## src/rtl/can_err_pkg.sv

```systemverilog
// can_err_pkg: shared FSM states, error-state encodings and fault-confinement limits
package can_err_pkg;

    typedef enum logic [1:0] {
        ST_IDLE   = 2'd0,
        ST_FLAG   = 2'd1,
        ST_DELIM  = 2'd2,
        ST_BUSOFF = 2'd3
    } fsm_state_t;

    localparam logic [1:0] ES_ACTIVE  = 2'b00;
    localparam logic [1:0] ES_PASSIVE = 2'b01;
    localparam logic [1:0] ES_BUSOFF  = 2'b10;

    localparam logic [8:0] TEC_INC     = 9'd8;
    localparam logic [8:0] PASSIVE_LIM = 9'd128;
    localparam logic [8:0] BUSOFF_LIM  = 9'd256;
    localparam logic [8:0] WARN_LIM    = 9'd96;
    localparam logic [7:0] REC_RESTORE = 8'd120;
    localparam logic [3:0] RECOV_BITS  = 4'd11;
    localparam logic [7:0] RECOV_SEQ   = 8'd128;

endpackage

```

## src/rtl/can_busoff_recovery.sv

```systemverilog
// can_busoff_recovery: counts 128 runs of 11 recessive bits while enabled; done pulses on the final bit
module can_busoff_recovery
    import can_err_pkg::*;
(
    input  logic SP,
    input  logic reset,
    input  logic enable,
    input  logic RX_BIT,
    output logic done
);

    logic [3:0] bits_q, bits_d;
    logic [7:0] seq_q, seq_d;
    logic       last_bit, last_seq;

    assign last_bit = bits_q == RECOV_BITS - 4'd1;
    assign last_seq = seq_q == RECOV_SEQ - 8'd1;
    assign done     = enable && RX_BIT && last_bit && last_seq;

    // a dominant bit restarts the current run but keeps completed sequences
    always_comb begin
        bits_d = (!enable || !RX_BIT || last_bit) ? 4'd0 : bits_q + 4'd1;
        seq_d  = !enable ? 8'd0 : (RX_BIT && last_bit) ? (last_seq ? 8'd0 : seq_q + 8'd1) : seq_q;
    end

    always_ff @(posedge SP) begin
        if (reset) begin
            bits_q <= '0;
            seq_q  <= '0;
        end else begin
            bits_q <= bits_d;
            seq_q  <= seq_d;
        end
    end

endmodule

```

## src/rtl/error_confinement_ctrl.sv

```systemverilog
// error_confinement_ctrl: CAN-style TEC/REC fault confinement with error flag/delimiter sequencing and bus-off recovery.
// Define ERR_WARNING_EN to add the ERR_WARN output (TEC>=96 or REC>=96).
module error_confinement_ctrl
    import can_err_pkg::*;
#(
    parameter int FLAG_LEN  = 6,
    parameter int DELIM_LEN = 8
)
(
    input  logic       SP,
    input  logic       reset,
    input  logic       STF_E,
    input  logic       EOF_E,
    input  logic       CRC_E,
    input  logic       FRM_E,
    input  logic       TX_MODE,
    input  logic       FRAME_OK,
    input  logic       RX_BIT,
    output logic [8:0] TEC,
    output logic [7:0] REC,
    output logic [1:0] ERR_STATE,
    output logic       FLAG_TX,
    output logic       FLAG_PASSIVE,
`ifdef ERR_WARNING_EN
    output logic       ERR_WARN,
`endif
    output logic       DELIM_TX
);

    localparam int CW = $clog2((FLAG_LEN > DELIM_LEN ? FLAG_LEN : DELIM_LEN) + 1);

    fsm_state_t    state_q, state_d;
    logic [CW-1:0] cnt_q, cnt_d;
    logic [8:0]    tec_q, tec_d, tec_sum;
    logic [7:0]    rec_q, rec_d;
    logic          fpass_q, fpass_d, flag_tx_q, delim_tx_q;
    logic          err_ev, rec_done;
    logic [1:0]    err_state;

    assign err_ev    = !(STF_E && EOF_E && CRC_E && FRM_E);
    assign tec_sum   = tec_q + TEC_INC;
    assign err_state = (tec_q >= BUSOFF_LIM) ? ES_BUSOFF :
                       (tec_q >= PASSIVE_LIM || {1'b0, rec_q} >= PASSIVE_LIM) ? ES_PASSIVE : ES_ACTIVE;

    can_busoff_recovery u_recovery (
        .SP     (SP),
        .reset  (reset),
        .enable (state_q == ST_BUSOFF),
        .RX_BIT (RX_BIT),
        .done   (rec_done)
    );

    always_comb begin
        state_d = state_q;
        cnt_d   = cnt_q;
        tec_d   = tec_q;
        rec_d   = rec_q;
        fpass_d = fpass_q;
        // bus-off pre-empts an in-progress flag or delimiter
        if (state_q != ST_BUSOFF && tec_q >= BUSOFF_LIM) begin
            state_d = ST_BUSOFF;
            cnt_d   = '0;
        end else begin
            case (state_q)
                ST_IDLE: begin
                    if (err_ev) begin
                        state_d = ST_FLAG;
                        cnt_d   = CW'(FLAG_LEN - 1);
                        fpass_d = err_state == ES_PASSIVE;
                        tec_d   = TX_MODE ? ((tec_sum > BUSOFF_LIM) ? BUSOFF_LIM : tec_sum) : tec_q;
                        rec_d   = (!TX_MODE && rec_q != 8'hFF) ? rec_q + 8'd1 : rec_q;
                    end else if (FRAME_OK) begin
                        tec_d = (TX_MODE && tec_q != 9'd0) ? tec_q - 9'd1 : tec_q;
                        rec_d = TX_MODE ? rec_q :
                                ({1'b0, rec_q} >= PASSIVE_LIM) ? REC_RESTORE :
                                (rec_q != 8'd0) ? rec_q - 8'd1 : rec_q;
                    end
                end
                ST_FLAG: begin
                    state_d = (cnt_q == '0) ? ST_DELIM : ST_FLAG;
                    cnt_d   = (cnt_q == '0) ? CW'(DELIM_LEN - 1) : cnt_q - CW'(1);
                end
                ST_DELIM: begin
                    state_d = (cnt_q == '0) ? ST_IDLE : ST_DELIM;
                    cnt_d   = (cnt_q == '0) ? '0 : cnt_q - CW'(1);
                end
                default: begin
                    state_d = rec_done ? ST_IDLE : ST_BUSOFF;
                    tec_d   = rec_done ? 9'd0 : tec_q;
                    rec_d   = rec_done ? 8'd0 : rec_q;
                end
            endcase
        end
    end

    always_ff @(posedge SP) begin
        if (reset) begin
            state_q    <= ST_IDLE;
            cnt_q      <= '0;
            tec_q      <= '0;
            rec_q      <= '0;
            fpass_q    <= 1'b0;
            flag_tx_q  <= 1'b0;
            delim_tx_q <= 1'b0;
        end else begin
            state_q    <= state_d;
            cnt_q      <= cnt_d;
            tec_q      <= tec_d;
            rec_q      <= rec_d;
            fpass_q    <= fpass_d;
            flag_tx_q  <= state_d == ST_FLAG;
            delim_tx_q <= state_d == ST_DELIM;
        end
    end

    assign TEC          = tec_q;
    assign REC          = rec_q;
    assign ERR_STATE    = err_state;
    assign FLAG_TX      = flag_tx_q;
    assign DELIM_TX     = delim_tx_q;
    assign FLAG_PASSIVE = fpass_q;
`ifdef ERR_WARNING_EN
    assign ERR_WARN     = tec_q >= WARN_LIM || {1'b0, rec_q} >= WARN_LIM;
`endif

endmodule

```

## config.mk

```make
export PLATFORM = asap7
export DESIGN_NAME = error_confinement_ctrl
export DESIGN_NICKNAME = d
export VERILOG_FILES = /design/src/rtl/can_err_pkg.sv /design/src/rtl/can_busoff_recovery.sv /design/src/rtl/error_confinement_ctrl.sv
export SDC_FILE = /design/constraint.sdc
export NUM_CORES = 1
export LEC_CHECK = 0
export ABC_AREA = 1
export BUFFER_PORTS_ARGS = -buffer_cell BUFx4_ASAP7_75t_R
export CAP_MARGIN = 10
export CORE_AREA = 1 1 10.1 9.4
export CORNER = TC
export DETAILED_ROUTE_END_ITERATION = 12
export DIE_AREA = 0 0 11.1 10.4
export PLACE_DENSITY = 0.88
export SETUP_SLACK_MARGIN = 20.0
export SLEW_MARGIN = 20
export SYNTH_ARGS = -nofsm -noshare
export SYNTH_HDL_FRONTEND = slang
export SYNTH_HIERARCHICAL = 1
export SYNTH_MINIMUM_KEEP_SIZE = 0
export SYNTH_SLANG_ARGS = --single-unit
export TNS_END_PERCENT = 1
```

## constraint.sdc

```tcl
# times in ps, capacitances in fF
create_clock -name SP -period 420 [get_ports SP]
set_input_delay 63 -clock SP [delete_from_list [all_inputs] [get_ports SP]]
set_output_delay 63 -clock SP [all_outputs]
set_load 1 [all_outputs]
```

### Yosys cells after proc, flatten, opt, wreduce, memory -nomap -nowiden

Cells that the tools add are included.
W data, S select, Z words.

* $add $sub $neg: 7
* multiply operators: 0
* divide/modulo/power cells: 0
* $lt $le $gt $ge: 4
* eq/ne operators: 17
* shift-type cells: 0
* multiplexer cells: 28
* bitwise gates (word level): 4
* reduce and logical (&&, ||, !) cells: 30

Operator list (number)
* $mux W8: 8
* $mux W9: 6
* $pmux W9 S2: 1
* $add A8 B1 Y8 const B: 2
* $pmux W8 S2: 1
* $ne A3 B3 Y1 const B: 5
* $mux W2: 6
* $mux W4: 3
* $pmux W4 S3: 1
* $logic_and A1 B1 Y1: 10
* $add A9 B4 Y9 const B: 1
* $ge A9 B8 Y1 const B: 1
* $ge A9 B9 Y1 const B: 1
* $gt A9 B9 Y1 const B: 1
* $reduce_bool A9 Y1: 1
* $sub A9 B1 Y9 const B: 1
* $eq A8 B7 Y1 const B: 1
* $ge A8 B8 Y1 const B: 1
* $ne A8 B8 Y1 const B: 1
* $reduce_bool A8 Y1: 1
* $reduce_or A2 Y1: 4
* $sub A8 B1 Y8 const B: 1
* $reduce_and A7 Y1: 1
* $eq A2 B1 Y1 const B: 3
* other kinds (18): 28

* register bits after elaboration: 38
* bits in latches: 0
* RAM bits: 0
* ROM bits: 0
* output and inout port bits: 22
* word-level logic and storage cells: 99
* memories kept: 0

### Longest topological paths before layout

Gate-level depths: netlist (run 1).

* depth in word-level cells: 8
* mapped depth: 12
* depth with buffers taken out: 12

### Hierarchy

Netlist (run 1), hierarchy kept.

By module, submodules not included
* error_confinement_ctrl: times used 1, cells each 304, area each 33.928 um2, sequential area each 7.582 um2
* can_busoff_recovery: times used 1, cells each 72, area each 9.346 um2, sequential area each 3.499 um2

### Worst setup path after synthesis (run 1)

OpenSTA, ideal clock, no wires.

* path type: input-to-reg
* start: input EOF_E
* end: register rec_q[6], in the netlist REC[6]
* setup time: 20.4 ps
* arrival time: 252.7 ps
* required time: 399.6 ps
* path slack: 146.9 ps
* stages on the path: 8
* path buffers: 1
* path through: NAND2x1 -> NOR2x1 -> BUFx4f -> NOR2x2 -> INVx1 -> OAI21x1 -> NOR2x1 -> NOR2x1

* word-level cells in the longest chain between the ends: 5
* elaborated cells on any way between the ends: 10
* classes of those cells: eq/ne: 4; mux: 2; reduce/logical: 4

RTL lines
* from (decl): line error_confinement_ctrl.sv:13 `input logic EOF_E,`
* $logic_and A1 B1 Y1 * (3 in series): line error_confinement_ctrl.sv:40 `assign err_ev = !(STF_E && EOF_E && CRC_E && FRM_E);`
* $ne A4 B4 Y1 (no source line) (tied with other cells)
* $reduce_and A7 Y1 (no source line) or $pmux W8 S2 (tied branches)
* to (signal assigned): line error_confinement_ctrl.sv:109 `rec_q <= rec_d;`
* to (decl): line error_confinement_ctrl.sv:35 `logic [7:0] rec_q, rec_d;`

Mark *: on every way between the ends. The rest lies on a longest branch, timed or not.
A chain may end at the register's enable or synchronous reset.

==> impl_metrics.sql, run 1 <==
INSERT INTO impl_metrics (metric_group, metric, value, unit) VALUES
('outcome', 'result_of_the_run', 'finished, final reports clean', ''),
('detailed_routing', 'total_vias_in_the_final_route', '2949', ''),
('clock_tree', 'cts-buffers-inserted', '5', ''),
('timing', 'final-hold-violation-count', '0', ''),
('die', 'height_of_the_chip', '10.40', 'um'),
('yosys', 'adder_cell_area_share_of_the_yosys_netlist', '0', '%'),
('timing', 'report.final.setup_viol', '0', ''),
('yosys', 'dominant_combinational_cell_family_by_area_after_synthesis', 'simple AND/OR/NAND/NOR gates', ''),
('detailed_routing', 'first_iter_violations', '36', ''),
('die', 'num_io_pins', '31', ''),
('clock_tree', 'root_buffer', 'BUFx2', ''),
('global_route', 'grt_use_total', '7.907', '%'),
('clock_tree', 'cts.repair_timing.setup_buffer_count', '0', ''),
('power', 'ir_worst_vdd', '0.004372', 'V'),
('die', 'starting_density', '58.89', '%'),
('yosys', 'synthSimpleGateAreaFrac', '39.29', '%'),
('yosys', 'yosys_warnings', '33', ''),
('yosys', 'synthDominantAreaCellType', 'DFFHQNx1', ''),
('die', 'fp.coreArea', '73.48', 'um^2'),
('power', 'powerDensity', '14610', 'mW/mm^2'),
('yosys', 'synth_compound_gate_area_share', '23.89', '%'),
('finish', 'mostFrequentLayoutCell', 'NOR2x1', ''),
('clock_tree', 'holdBufCountCts', '0', ''),
('die', 'floorplan.rows', '30', ''),
('timing', 'post-route-min-period', '348.2', 'ps'),
('worst_setup_path', 'arrival', '389', 'ps'),
('die', 'die_width', '11.10', 'um'),
('worst_setup_path', 'criticalPathCategory', 'flop to flop', ''),
('detailed_routing', 'drt_pass1_iterations', '3', ''),
('timing', 'relSlewSlack', '42.26', '%'),
('clock_tree', 'tritoncts_num_sinks', '38', ''),
('timing', 'achievable-frequency', '2.872', 'GHz'),
('timing', 'final_max_slew_viol_count', '0', ''),
('clock_tree', 'path_clk_slew', '41', 'ps'),
('timing', 'grt_setup_unrepaired', 'no', ''),
('power', 'power.leakage', '39.18', 'nW'),
('global_route', 'grt_start_max_net_pins', '15', ''),
('timing', 'fin_setup_tns', '0', 'ps'),
('yosys', 'synth_seq_area_share', '25.61', '%'),
('finish', 'num-nets-final', '408', ''),
('detailed_routing', 'drcViolationCount', '0', ''),
('worst_setup_path', 'worst-path-max-fanout', '11', ''),
('yosys', 'synthesis.area_per_instance', '0.1151', 'um^2'),
('min_path', 'timing.hold.worst.class', 'input port to flop', ''),
('finish', 'area_delta_synth_final', '9.806', '%'),
('clock_tree', 'cts-resized-gates', '0', ''),
('detailed_routing', 'route.layer.m2.wl', '282', 'um'),
('power', 'total_power', '694.1', 'uW'),
('die', 'total_die_area', '115.4', 'um^2'),
('worst_setup_path', 'reg2reg_slack', '72', 'ps'),
('yosys', 'synth.ff_latch_count', '38', ''),
('global_route', 'number_of_global_route_vias_before_repair', '2858', ''),
('finish', 'mostFrequentLayoutCells', '57 x NOR2x1, 51 x NAND2x1, 49 x INVx1, 38 x DFFHQNx1, 35 x AOI21x1', ''),
('timing', 'worst_slack', '71.77', 'ps'),
('finish', 'insertedDiodeCount', '0', ''),
('yosys', 'synth_xor_xnor_area_share', '2.594', '%'),
('timing', 'slew_worst_pin', '184.8', 'ps'),
('yosys', 'synth.top_cells.by_area', 'DFFHQNx1 26%, NOR2x1 12%, NAND2x1 10%, AOI21x1 9.4%, OAI21x1 8.9%', ''),
('flow_run', 'max_cap_violations', '0', ''),
('detailed_routing', 'detail_route.vias_per_cell', '6.411', ''),
('place', 'place_ws', '71.19', 'ps'),
('detailed_routing', 'routed-wl-m3', '349', 'um'),
('finish', 'share_of_cells_above_drive_strength_1', '23.25', '%'),
('global_route', 'grt_overflow', '0', ''),
('detailed_routing', 'wl_m4', '59', 'um'),
('detailed_routing', 'wl', '707', 'um'),
('timing', 'clock_skew', '6.034', 'ps'),
('clock_tree', 'cts_tree', 'done', ''),
('detailed_routing', 'drt-wirelength-per-cell', '1.537', 'um'),
('place', 'portBuffers', '30', ''),
('yosys', 'post-synth-top-area-fraction', '25.61', '%');
worst max-delay path, stage by stage (launching register included):
cell and delay, ps:
DFFHQNx1 84, NOR2x2 29, AND4x1 34, AND3x1 24
INVx1 12, OAI21x1 17, OAI21x1 27, NOR2x1 65
OAI21x1 23, AOI21x1 18
where the power goes:
group,internal (mW),total (mW),switching (mW)
sequential,0.155,0.202,0.0472
clock,0.0157,0.0561,0.0404
combinational,0.175,0.436,0.261
total,0.346,0.694,0.348
cell type report:
type | count | area [um^2]
clock buffers | 5 | 0.3645
clock inverters | 3 | 0.2479
fillers | 398 | 25.97
inverters | 54 | 2.464
multi-input cells | 269 | 28.46
flip-flops and latches | 38 | 11.08
well taps | 60 | 1.750
repair buffers | 31 | 3.149
through the flow:
step	area [um^2]	hold WS [ps]	utilization (%)	cells
global route	47.52	26.23	64.66	460
global placement	46.90	57.92	63.83	452
detailed placement	46.90	57.86	63.83	452
CTS	47.52	27.61	64.66	460
finish	47.52	29.94	64.66	460
floorplan	43.27	55.90	-	376
per-layer routing:
metal / share of wire [%] / GRT usage (%)
M2: 40 / 17.89
M3: 49 / 15.99
M4: 8.3 / 2.371
M5: 2.4 / 2.092
M6: 0 / 0
M7: 0 / 0
path summary, 6_finish.rpt:
kind | from | end | cells past startpoint
max | state_q[1]$_SDFF_PP0_ | TEC[6]$_SDFFE_PP0P_ | 9
min | reset | TEC[2]$_SDFFE_PP0P_ | 2
max reg2reg | state_q[1]$_SDFF_PP0_ | TEC[6]$_SDFFE_PP0P_ | 9
min reg2reg | u_recovery/seq_q[7]$_SDFFE_PP0P_ | u_recovery/seq_q[7]$_SDFFE_PP0P_ | 1
state kept, by name (all words and copies together), names as in the netlist:
signal / count
TEC: 9
REC: 8
u_recovery/seq_q: 8
cnt_q: 4
u_recovery/bits_q: 4
state_q: 2
DELIM_TX: 1
FLAG_PASSIVE: 1
FLAG_TX: 1
cells in the mapped netlist:
cell and number:
OA211x2 1, OAI21x1 33, OR3x1 3, AO21x1 16
AND4x1 1, OA21x2 7, AOI211x1 1, AOI21x1 35
NAND2x1 51, AND2x4 1, INVx2 3, NAND3x1 7
DFFHQNx1 38, NAND2x2 7, XNOR2x2 1, AND3x1 7
XOR2x2 6, BUFx6f 1, AND2x2 14, BUFx3 4
BUFx4f 1, INVx3 2, OR2x2 1, NOR2x1 57
OR3x2 1, NOR3x2 1, NOR3x1 6, OR4x1 3
NOR2x2 9, INVx1 49, BUFx2 9
logic make-up after synthesis:
family,after synthesis
compound gates,93
xor+xnor,7
buf+inv,69
flops,38
simple gates,169
Power figures use the tool's default switching activity.
==> inputs of run 2 (changes only) <==
--- a/config.mk
+++ b/config.mk
@@ -8,11 +8,11 @@
 export ABC_AREA = 1
 export BUFFER_PORTS_ARGS = -buffer_cell BUFx4_ASAP7_75t_R
 export CAP_MARGIN = 10
-export CORE_AREA = 1 1 10.1 9.4
+export CORE_AREA = 1 1 10.6 9.8
 export CORNER = TC
 export DETAILED_ROUTE_END_ITERATION = 12
-export DIE_AREA = 0 0 11.1 10.4
-export PLACE_DENSITY = 0.88
+export DIE_AREA = 0 0 11.6 10.8
+export PLACE_DENSITY = 0.84
 export SETUP_SLACK_MARGIN = 20.0
 export SLEW_MARGIN = 20
 export SYNTH_ARGS = -nofsm -noshare
==> constraint.sdc (replaced) <==
# times in ps, capacitances in fF
create_clock -name SP -period 320 [get_ports SP]
set_input_delay 48 -clock SP [delete_from_list [all_inputs] [get_ports SP]]
set_output_delay 48 -clock SP [all_outputs]
set_load 1 [all_outputs]
==> run 2 against run 1 <==
Cell count increased by 5.9%. Worst hold slack got worse by 15 ps. Combinational power increased by 42%. Clock skew decreased by 0.60 ps. Worst setup slack got worse by 52 ps. Cell area increased by 6.4%. Power increased by 44%. Via count increased by 3.7%. Critical path depth decreased by 6. Sequential share of layout area decreased by 1.4 points. Largest cell class unchanged. Highest routed layer unchanged.
==> impl_metrics.sql, run 2 (synthesis gave the netlist of run 1 again) <==
INSERT INTO impl_metrics (metric_group, metric, value, unit) VALUES
('min_path', 'worst_hold_path.endpoint', 'TEC[1]$_SDFFE_PP0P_', ''),
('finish', 'num-nets-final', '431', ''),
('timing', 'report.final.setup_viol', '0', ''),
('detailed_routing', 'first_iter_violations', '21', ''),
('power', 'powerDensity', '19810', 'mW/mm^2'),
('detailed_routing', 'ant_nets', '0', ''),
('worst_setup_path', 'critical_path_buf_inv_count', '2', ''),
('detailed_routing', 'total_vias_in_the_final_route', '3058', ''),
('finish', 'area_delta_synth_final', '16.85', '%'),
('detailed_routing', 'drt-wirelength-per-cell', '1.532', 'um'),
('timing', 'final_max_slew_viol_count', '0', ''),
('clock_tree', 'cts-buffers-inserted', '5', ''),
('die', 'fp.coreArea', '82.58', 'um^2'),
('finish', 'fin_util', '61.23', '%'),
('timing', 'fin_setup_tns', '0', 'ps'),
('global_route', 'global_route.usage.m2', '16.47', '%'),
('worst_setup_path', 'worstSetupStartpointType', 'flop', ''),
('global_route', 'grt_first_pass_wirelength', '1.250', 'mm'),
('clock_tree', 'worst_skew_pair.late_latency', '55', 'ps'),
('clock_tree', 'holdBufCountCts', '0', ''),
('clock_tree', 'path_clk_slew', '40', 'ps'),
('global_route', 'global_route.usage.m3', '16.56', '%'),
('timing', 'whs', '15.40', 'ps'),
('power', 'total_power', '1.002', 'mW'),
('clock_tree', 'cts.path.max_buffers', '2', ''),
('finish', 'share_of_cells_above_drive_strength_1', '28.37', '%'),
('die', 'starting_density', '52.40', '%'),
('place', 'dp.final_hpwl', '602.6', 'um'),
('power', 'power.sequential.fraction', '25.1', '%'),
('die', 'num_io_pins', '31', ''),
('worst_setup_path', 'arrival', '252', 'ps'),
('place', 'place_ws', '3.688', 'ps'),
('worst_setup_path', 'crit_path_max_incr_delay', '83', 'ps'),
('finish', 'design_area', '50.56', 'um^2'),
('detailed_routing', 'detail_route.vias_per_cell', '6.279', ''),
('timing', 'clock_skew', '5.433', 'ps'),
('timing', 'final-hold-violation-count', '0', ''),
('die', 'die_width', '11.60', 'um'),
('power', 'combPwrFrac', '61.9', '%'),
('power', 'internal_power', '534.3', 'uW'),
('global_route', 'grt_use_total', '7.569', '%'),
('worst_setup_path', 'reg2reg_slack', '20', 'ps'),
('worst_setup_path', 'timing.rr.start', 'u_recovery/seq_q[0]$_SDFFE_PP0P_', ''),
('worst_setup_path', 'worst_ep_required_time', '272', 'ps'),
('worst_setup_path', 'critical_path.slowest_cell', 'DFFHQNx1', ''),
('timing', 'finalCritPeriodShare', '93.76', '%'),
('power', 'ir_worst_vdd', '0.006100', 'V'),
('die', 'height_of_the_chip', '10.80', 'um'),
('clock_tree', 'ctsHtreeMaxLevel', '2', ''),
('worst_setup_path', 'criticalPathCategory', 'flop to output pin', ''),
('min_path', 'hold_path_startpoint', 'reset', ''),
('timing', 'relSlewSlack', '71.01', '%'),
('flow_run', 'max_cap_violations', '0', ''),
('timing', 'grt_setup_unrepaired', 'yes', ''),
('power', 'power.leakage', '44.68', 'nW'),
('timing', 'worst_slack', '19.97', 'ps'),
('finish', 'finalNonFillerCells', '487', ''),
('worst_setup_path', 'timing.critical_path.to_type', 'output pin', ''),
('die', 'total_die_area', '125.3', 'um^2'),
('place', 'gp_congestion', '0.5493', ''),
('timing', 'achievable-frequency', '3.333', 'GHz'),
('detailed_routing', 'drt_pass1_iterations', '4', ''),
('global_route', 'grt_overflow', '0', ''),
('power', 'total_switching_power', '467.6', 'uW'),
('global_route', 'grt_start_max_net_pins', '14', ''),
('die', 'floorplan.rows', '32', ''),
('power', 'power.share.switching', '46.67', '%'),
('finish', 'largest_register_ff_count', '9', ''),
('clock_tree', 'root_buffer', 'BUFx2', ''),
('place', 'dpl.cell_count', '468', ''),
('clock_tree', 'tritoncts_num_sinks', '38', ''),
('min_path', 'worstHoldPathCells', '2', ''),
('finish', 'mostFrequentLayoutCell', 'NOR2x1', ''),
('timing', 'slew_worst_pin', '92.77', 'ps'),
('worst_setup_path', 'worst-path-max-fanout', '6', ''),
('finish', 'insertedDiodeCount', '0', ''),
('detailed_routing', 'drcViolationCount', '0', ''),
('place', 'placed_area', '48.14', 'um^2'),
('timing', 'post-route-min-period', '300.0', 'ps'),
('worst_setup_path', 'ff2ff_path_depth', '11', ''),
('detailed_routing', 'wl', '746', 'um'),
('min_path', 'timing.hold.worst.class', 'input port to flop', ''),
('place', 'portBuffers', '30', ''),
('global_route', 'number_of_global_route_vias_before_repair', '2948', ''),
('outcome', 'result_of_the_run', 'finished, final reports clean', ''),
('finish', 'mostFrequentLayoutCells', '56 x NOR2x1, 50 x NAND2x1, 47 x INVx1, 38 x DFFHQNx1, 35 x AOI21x1', ''),
('clock_tree', 'cts_tree', 'done', ''),
('worst_setup_path', 'critical_path.cell_chain', 'INVx1 -> OA21x2 -> BUFx4', ''),
('power', 'clockPowerShare', '13.0', '%'),
('global_route', 'groute.layer.m4.usage', '1.719', '%'),
('global_route', 'gr-max-usage-layer', 'M3', ''),
('worst_setup_path', 'crit_family', 'flip-flops', ''),
('worst_setup_path', 'r2r-end', 'REC[0]$_SDFFE_PP0P_', '');
==> run 2: how the worst max path moves through the flow <==
stage	startpoint	to	slack (ps)	cells after the start
finish	REC[7]$_SDFFE_PP0P_	ERR_STATE[0]	20	3
global route	u_recovery/seq_q[0]$_SDFFE_PP0P_	REC[0]$_SDFFE_PP0P_	9	11
CTS	state_q[1]$_SDFF_PP0_	REC[5]$_SDFFE_PP0P_	19	9
detailed placement	u_recovery/seq_q[0]$_SDFFE_PP0P_	REC[3]$_SDFFE_PP0P_	4	12
global placement	u_recovery/seq_q[0]$_SDFFE_PP0P_	REC[4]$_SDFFE_PP0P_	12	12
floorplan	state_q[0]$_SDFF_PP0_	REC[4]$_SDFFE_PP0P_	18	11
==> run 2: layer usage <==
| metal | vias up | wire [um] | part of all wire, % |
|---|---|---|---|
| M1 | 1277 | - | - |
| M4 | 26 | 50 | 6.7 |
| M3 | 122 | 389 | 52 |
| M5 | 0 | 17 | 2.3 |
| M2 | 1633 | 288 | 39 |
| M6 | 0 | 0 | 0 |
| M7 | - | 0 | 0 |
==> run 2: area by class of cell <==
| type | count | area, um^2 |
|---|---|---|
| Tap cell | 64 | 1.866 |
| Sequential cell | 38 | 11.08 |
| Clock buffer | 7 | 1.239 |
| Inverter | 54 | 2.508 |
| Clock inverter | 1 | 0.07290 |
| Timing Repair Buffer | 54 | 5.220 |
| Multi-Input combinational cell | 269 | 28.58 |
| Fill cell | 431 | 32.02 |
==> run 2: what timing repair did <==
item	CTS	global route
hold endpoints to repair	0	0
setup buffers	5	6
pin swaps	5	9
resized for setup	1	3
setup endpoints to repair	18	17
==> run 2: power by group through the flow <==
stage	Combinational [mW]	Sequential, mW	Clock, mW
2_1_floorplan	0.530	0.237	0
3_5_place_dp	0.608	0.258	0
6_report	0.620	0.251	0.131
3_3_place_gp	0.599	0.258	0
5_1_grt	0.646	0.254	0.136
4_1_cts	0.614	0.251	0.132
==> inputs of run 3 (changes only) <==
--- a/config.mk
+++ b/config.mk
@@ -8,11 +8,11 @@
 export ABC_AREA = 1
 export BUFFER_PORTS_ARGS = -buffer_cell BUFx4_ASAP7_75t_R
 export CAP_MARGIN = 10
-export CORE_AREA = 1 1 10.6 9.8
+export CORE_AREA = 1 1 9.8 9.1
 export CORNER = TC
 export DETAILED_ROUTE_END_ITERATION = 12
-export DIE_AREA = 0 0 11.6 10.8
-export PLACE_DENSITY = 0.84
+export DIE_AREA = 0 0 10.8 10.1
+export PLACE_DENSITY = 0.93
 export SETUP_SLACK_MARGIN = 20.0
 export SLEW_MARGIN = 20
 export SYNTH_ARGS = -nofsm -noshare
==> constraint.sdc (replaced) <==
# times in ps, capacitances in fF
create_clock -name SP -period 385 [get_ports SP]
set_input_delay 57.75 -clock SP [delete_from_list [all_inputs] [get_ports SP]]
set_output_delay 57.75 -clock SP [all_outputs]
set_load 1 [all_outputs]
==> run 3 against run 2 <==
Critical path depth up 6. Largest cell class unchanged. Largest power group unchanged. Cell area down 4.6%. Highest routed layer unchanged. Critical endpoint is now TEC[5]$_SDFFE_PP0P_. Via count grew 0.20%.
==> impl_metrics.sql, run 3 (synthesis gave the netlist of run 1 again) <==
INSERT INTO impl_metrics (metric_group, metric, value, unit) VALUES
('die', 'fp.coreArea', '68.50', 'um^2'),
('power', 'internal_power', '425.8', 'uW'),
('detailed_routing', 'wl', '733', 'um'),
('power', 'clockPowerShare', '13.7', '%'),
('detailed_routing', 'total_vias_in_the_final_route', '3064', ''),
('clock_tree', 'cts.repair_timing.setup_buffer_count', '0', ''),
('clock_tree', 'cts.path.max_buffers', '2', ''),
('global_route', 'grt_start_max_net_pins', '15', ''),
('power', 'power.leakage', '40.58', 'nW'),
('power', 'power.sequential.fraction', '27.3', '%'),
('global_route', 'grt_first_pass_wirelength', '1.281', 'mm'),
('global_route', 'grt_overflow', '0', ''),
('finish', 'multi_input_comb_area', '28.46', 'um^2'),
('outcome', 'result_of_the_run', 'finished, final reports clean', ''),
('global_route', 'grt_use_total', '9.042', '%'),
('die', 'height_of_the_chip', '10.10', 'um'),
('finish', 'filler_cell_count', '341', ''),
('clock_tree', 'worst_skew_pair.late_latency', '56', 'ps'),
('worst_setup_path', 'arrival', '390', 'ps'),
('detailed_routing', 'detail_route.vias_per_cell', '6.690', ''),
('clock_tree', 'cts-buffers-inserted', '5', ''),
('min_path', 'timing.hold.worst.class', 'input port to flop', ''),
('place', 'gp_congestion', '0.5556', ''),
('clock_tree', 'tritoncts_num_sinks', '38', ''),
('finish', 'mostFrequentLayoutCell', 'NOR2x1', ''),
('die', 'floorplan.rows', '29', ''),
('timing', 'slew_worst_pin', '182.4', 'ps'),
('timing', 'final-hold-violation-count', '0', ''),
('worst_setup_path', 'cell_type_with_the_highest_occurrence_count_on_the_critical_path', 'OAI21x1', ''),
('finish', 'area.sequential', '11.08', 'um^2'),
('detailed_routing', 'drt_pass1_iterations', '3', ''),
('worst_setup_path', 'crit_family', 'simple AND/OR/NAND/NOR gates', ''),
('timing', 'report.final.setup_viol', '0', ''),
('detailed_routing', 'drt-wirelength-per-cell', '1.600', 'um'),
('clock_tree', 'cts-resized-gates', '0', ''),
('place', 'place_ws', '37.99', 'ps'),
('timing', 'finalCritPeriodShare', '90.47', '%'),
('timing', 'post-route-min-period', '348.3', 'ps'),
('power', 'ir_worst_vdd', '0.004399', 'V'),
('worst_setup_path', 'worst-path-max-fanout', '11', ''),
('detailed_routing', 'first_iter_violations', '33', ''),
('timing', 'fin_setup_tns', '0', 'ps'),
('power', 'powerDensity', '16790', 'mW/mm^2'),
('timing', 'relSlewSlack', '43.00', '%'),
('worst_setup_path', 'criticalPathCategory', 'flop to flop', ''),
('die', 'total_die_area', '109.1', 'um^2'),
('flow_run', 'max_cap_violations', '0', ''),
('timing', 'final_max_slew_viol_count', '0', ''),
('worst_setup_path', 'worstSetupStartpointType', 'flop', ''),
('finish', 'area_delta_synth_final', '11.42', '%'),
('clock_tree', 'path_clk_slew', '42', 'ps'),
('power', 'total_power', '809.6', 'uW'),
('finish', 'largest_register_ff_count', '9', ''),
('detailed_routing', 'ant_nets', '0', ''),
('clock_tree', 'ctsHtreeMaxLevel', '2', ''),
('worst_setup_path', 'critical_path.slowest_cell', 'DFFHQNx1', ''),
('timing', 'achievable-frequency', '2.871', 'GHz'),
('worst_setup_path', 'crit_path_max_incr_delay', '85', 'ps'),
('finish', 'share_of_cells_above_drive_strength_1', '23.25', '%'),
('detailed_routing', 'drcViolationCount', '0', ''),
('worst_setup_path', 'critical_path.cell_chain', 'NOR2x2 -> AND4x1 -> AND3x1 -> INVx1 -> OAI21x1 -> OAI21x1 -> NOR2x1 -> OAI21x1 -> AOI21x1', ''),
('timing', 'clock_skew', '5.540', 'ps'),
('clock_tree', 'holdBufCountCts', '0', ''),
('finish', 'insertedDiodeCount', '0', ''),
('global_route', 'number_of_global_route_vias_before_repair', '2956', ''),
('worst_setup_path', 'worst_ep_required_time', '426', 'ps'),
('power', 'combPwrFrac', '59.0', '%'),
('clock_tree', 'root_buffer', 'BUFx2', ''),
('finish', 'mostFrequentLayoutCells', '57 x NOR2x1, 51 x NAND2x1, 49 x INVx1, 38 x DFFHQNx1, 35 x AOI21x1', ''),
('place', 'dp.final_hpwl', '588.1', 'um'),
('place', 'portBuffers', '30', ''),
('timing', 'worst_slack', '36.67', 'ps'),
('die', 'num_io_pins', '31', ''),
('finish', 'num-nets-final', '408', ''),
('worst_setup_path', 'critical_path_buf_inv_count', '1', ''),
('power', 'power.share.switching', '47.40', '%'),
('worst_setup_path', 'timing.critical_path.to_type', 'flop', ''),
('timing', 'grt_setup_unrepaired', 'no', ''),
('die', 'die_width', '10.80', 'um'),
('power', 'total_switching_power', '383.7', 'uW'),
('die', 'starting_density', '63.18', '%'),
('clock_tree', 'cts_tree', 'done', '');
run 3: changes by cell type in the layout (fill, tap and decap cells not counted), sizes merged:
cell  previous run  this run
BUF             61        38
run 3: path summary, 6_finish.rpt:
kind | start | end | slack (ps) | cells past startpoint
hold / removal | reset | REC[0]$_SDFFE_PP0P_ | 24 | 2
hold reg to reg | u_recovery/seq_q[7]$_SDFFE_PP0P_ | u_recovery/seq_q[7]$_SDFFE_PP0P_ | 56 | 1
setup / recovery | state_q[1]$_SDFF_PP0_ | TEC[5]$_SDFFE_PP0P_ | 37 | 9
setup reg to reg | state_q[1]$_SDFF_PP0_ | TEC[5]$_SDFFE_PP0P_ | 37 | 9
run 3: area by class of cell:
type / instances / area share [%]
Clock buffer: 7 / 2.570
Inverter: 54 / 5.110
Sequential cell: 38 / 22.98
Multi-Input combinational cell: 269 / 59.03
Clock inverter: 1 / 0.1512
Tap cell: 58 / 3.508
Timing Repair Buffer: 31 / 6.653
run 3: per-stage QoR:
stage               cell area, um^2  cells  hold slack (ps)  utilization [%]
CTS                           48.22    458            23.22            70.39
global route                  48.22    458            22.19            70.39
floorplan                     43.27    376            55.90                -
detailed placement            46.90    450            57.59            68.48
global placement              46.90    450            57.10            68.48
finish                        48.22    458            23.81            70.39
run 3: worst register-to-register path, stage delays in order, from the launching register on:
cell and delay [ps]:
DFFHQNx1 85, NOR2x2 29, AND4x1 34, AND3x1 24
INVx1 12, OAI21x1 16, OAI21x1 26, NOR2x1 65
OAI21x1 25, AOI21x1 20
run 3: power groups by stage:
stage               clock network [mW]  logic (mW)  registers, mW
floorplan                            0       0.441          0.197
global placement                     0       0.469          0.226
detailed placement                   0       0.476          0.227
CTS                              0.110       0.478          0.221
global route                     0.113       0.502          0.224
finish                           0.111       0.478          0.221
run 3: metal layers:
| metal | global-route usage (%) | up-vias | routed length, um |
|---|---|---|---|
| M7 | 0 | - | 0 |
| M6 | 0 | 0 | 0 |
| M5 | 2.242 | 0 | 17 |
| M4 | 2.364 | 25 | 49 |
| M3 | 19.28 | 128 | 384 |
| M2 | 19.74 | 1679 | 281 |
| M1 | - | 1232 | - |
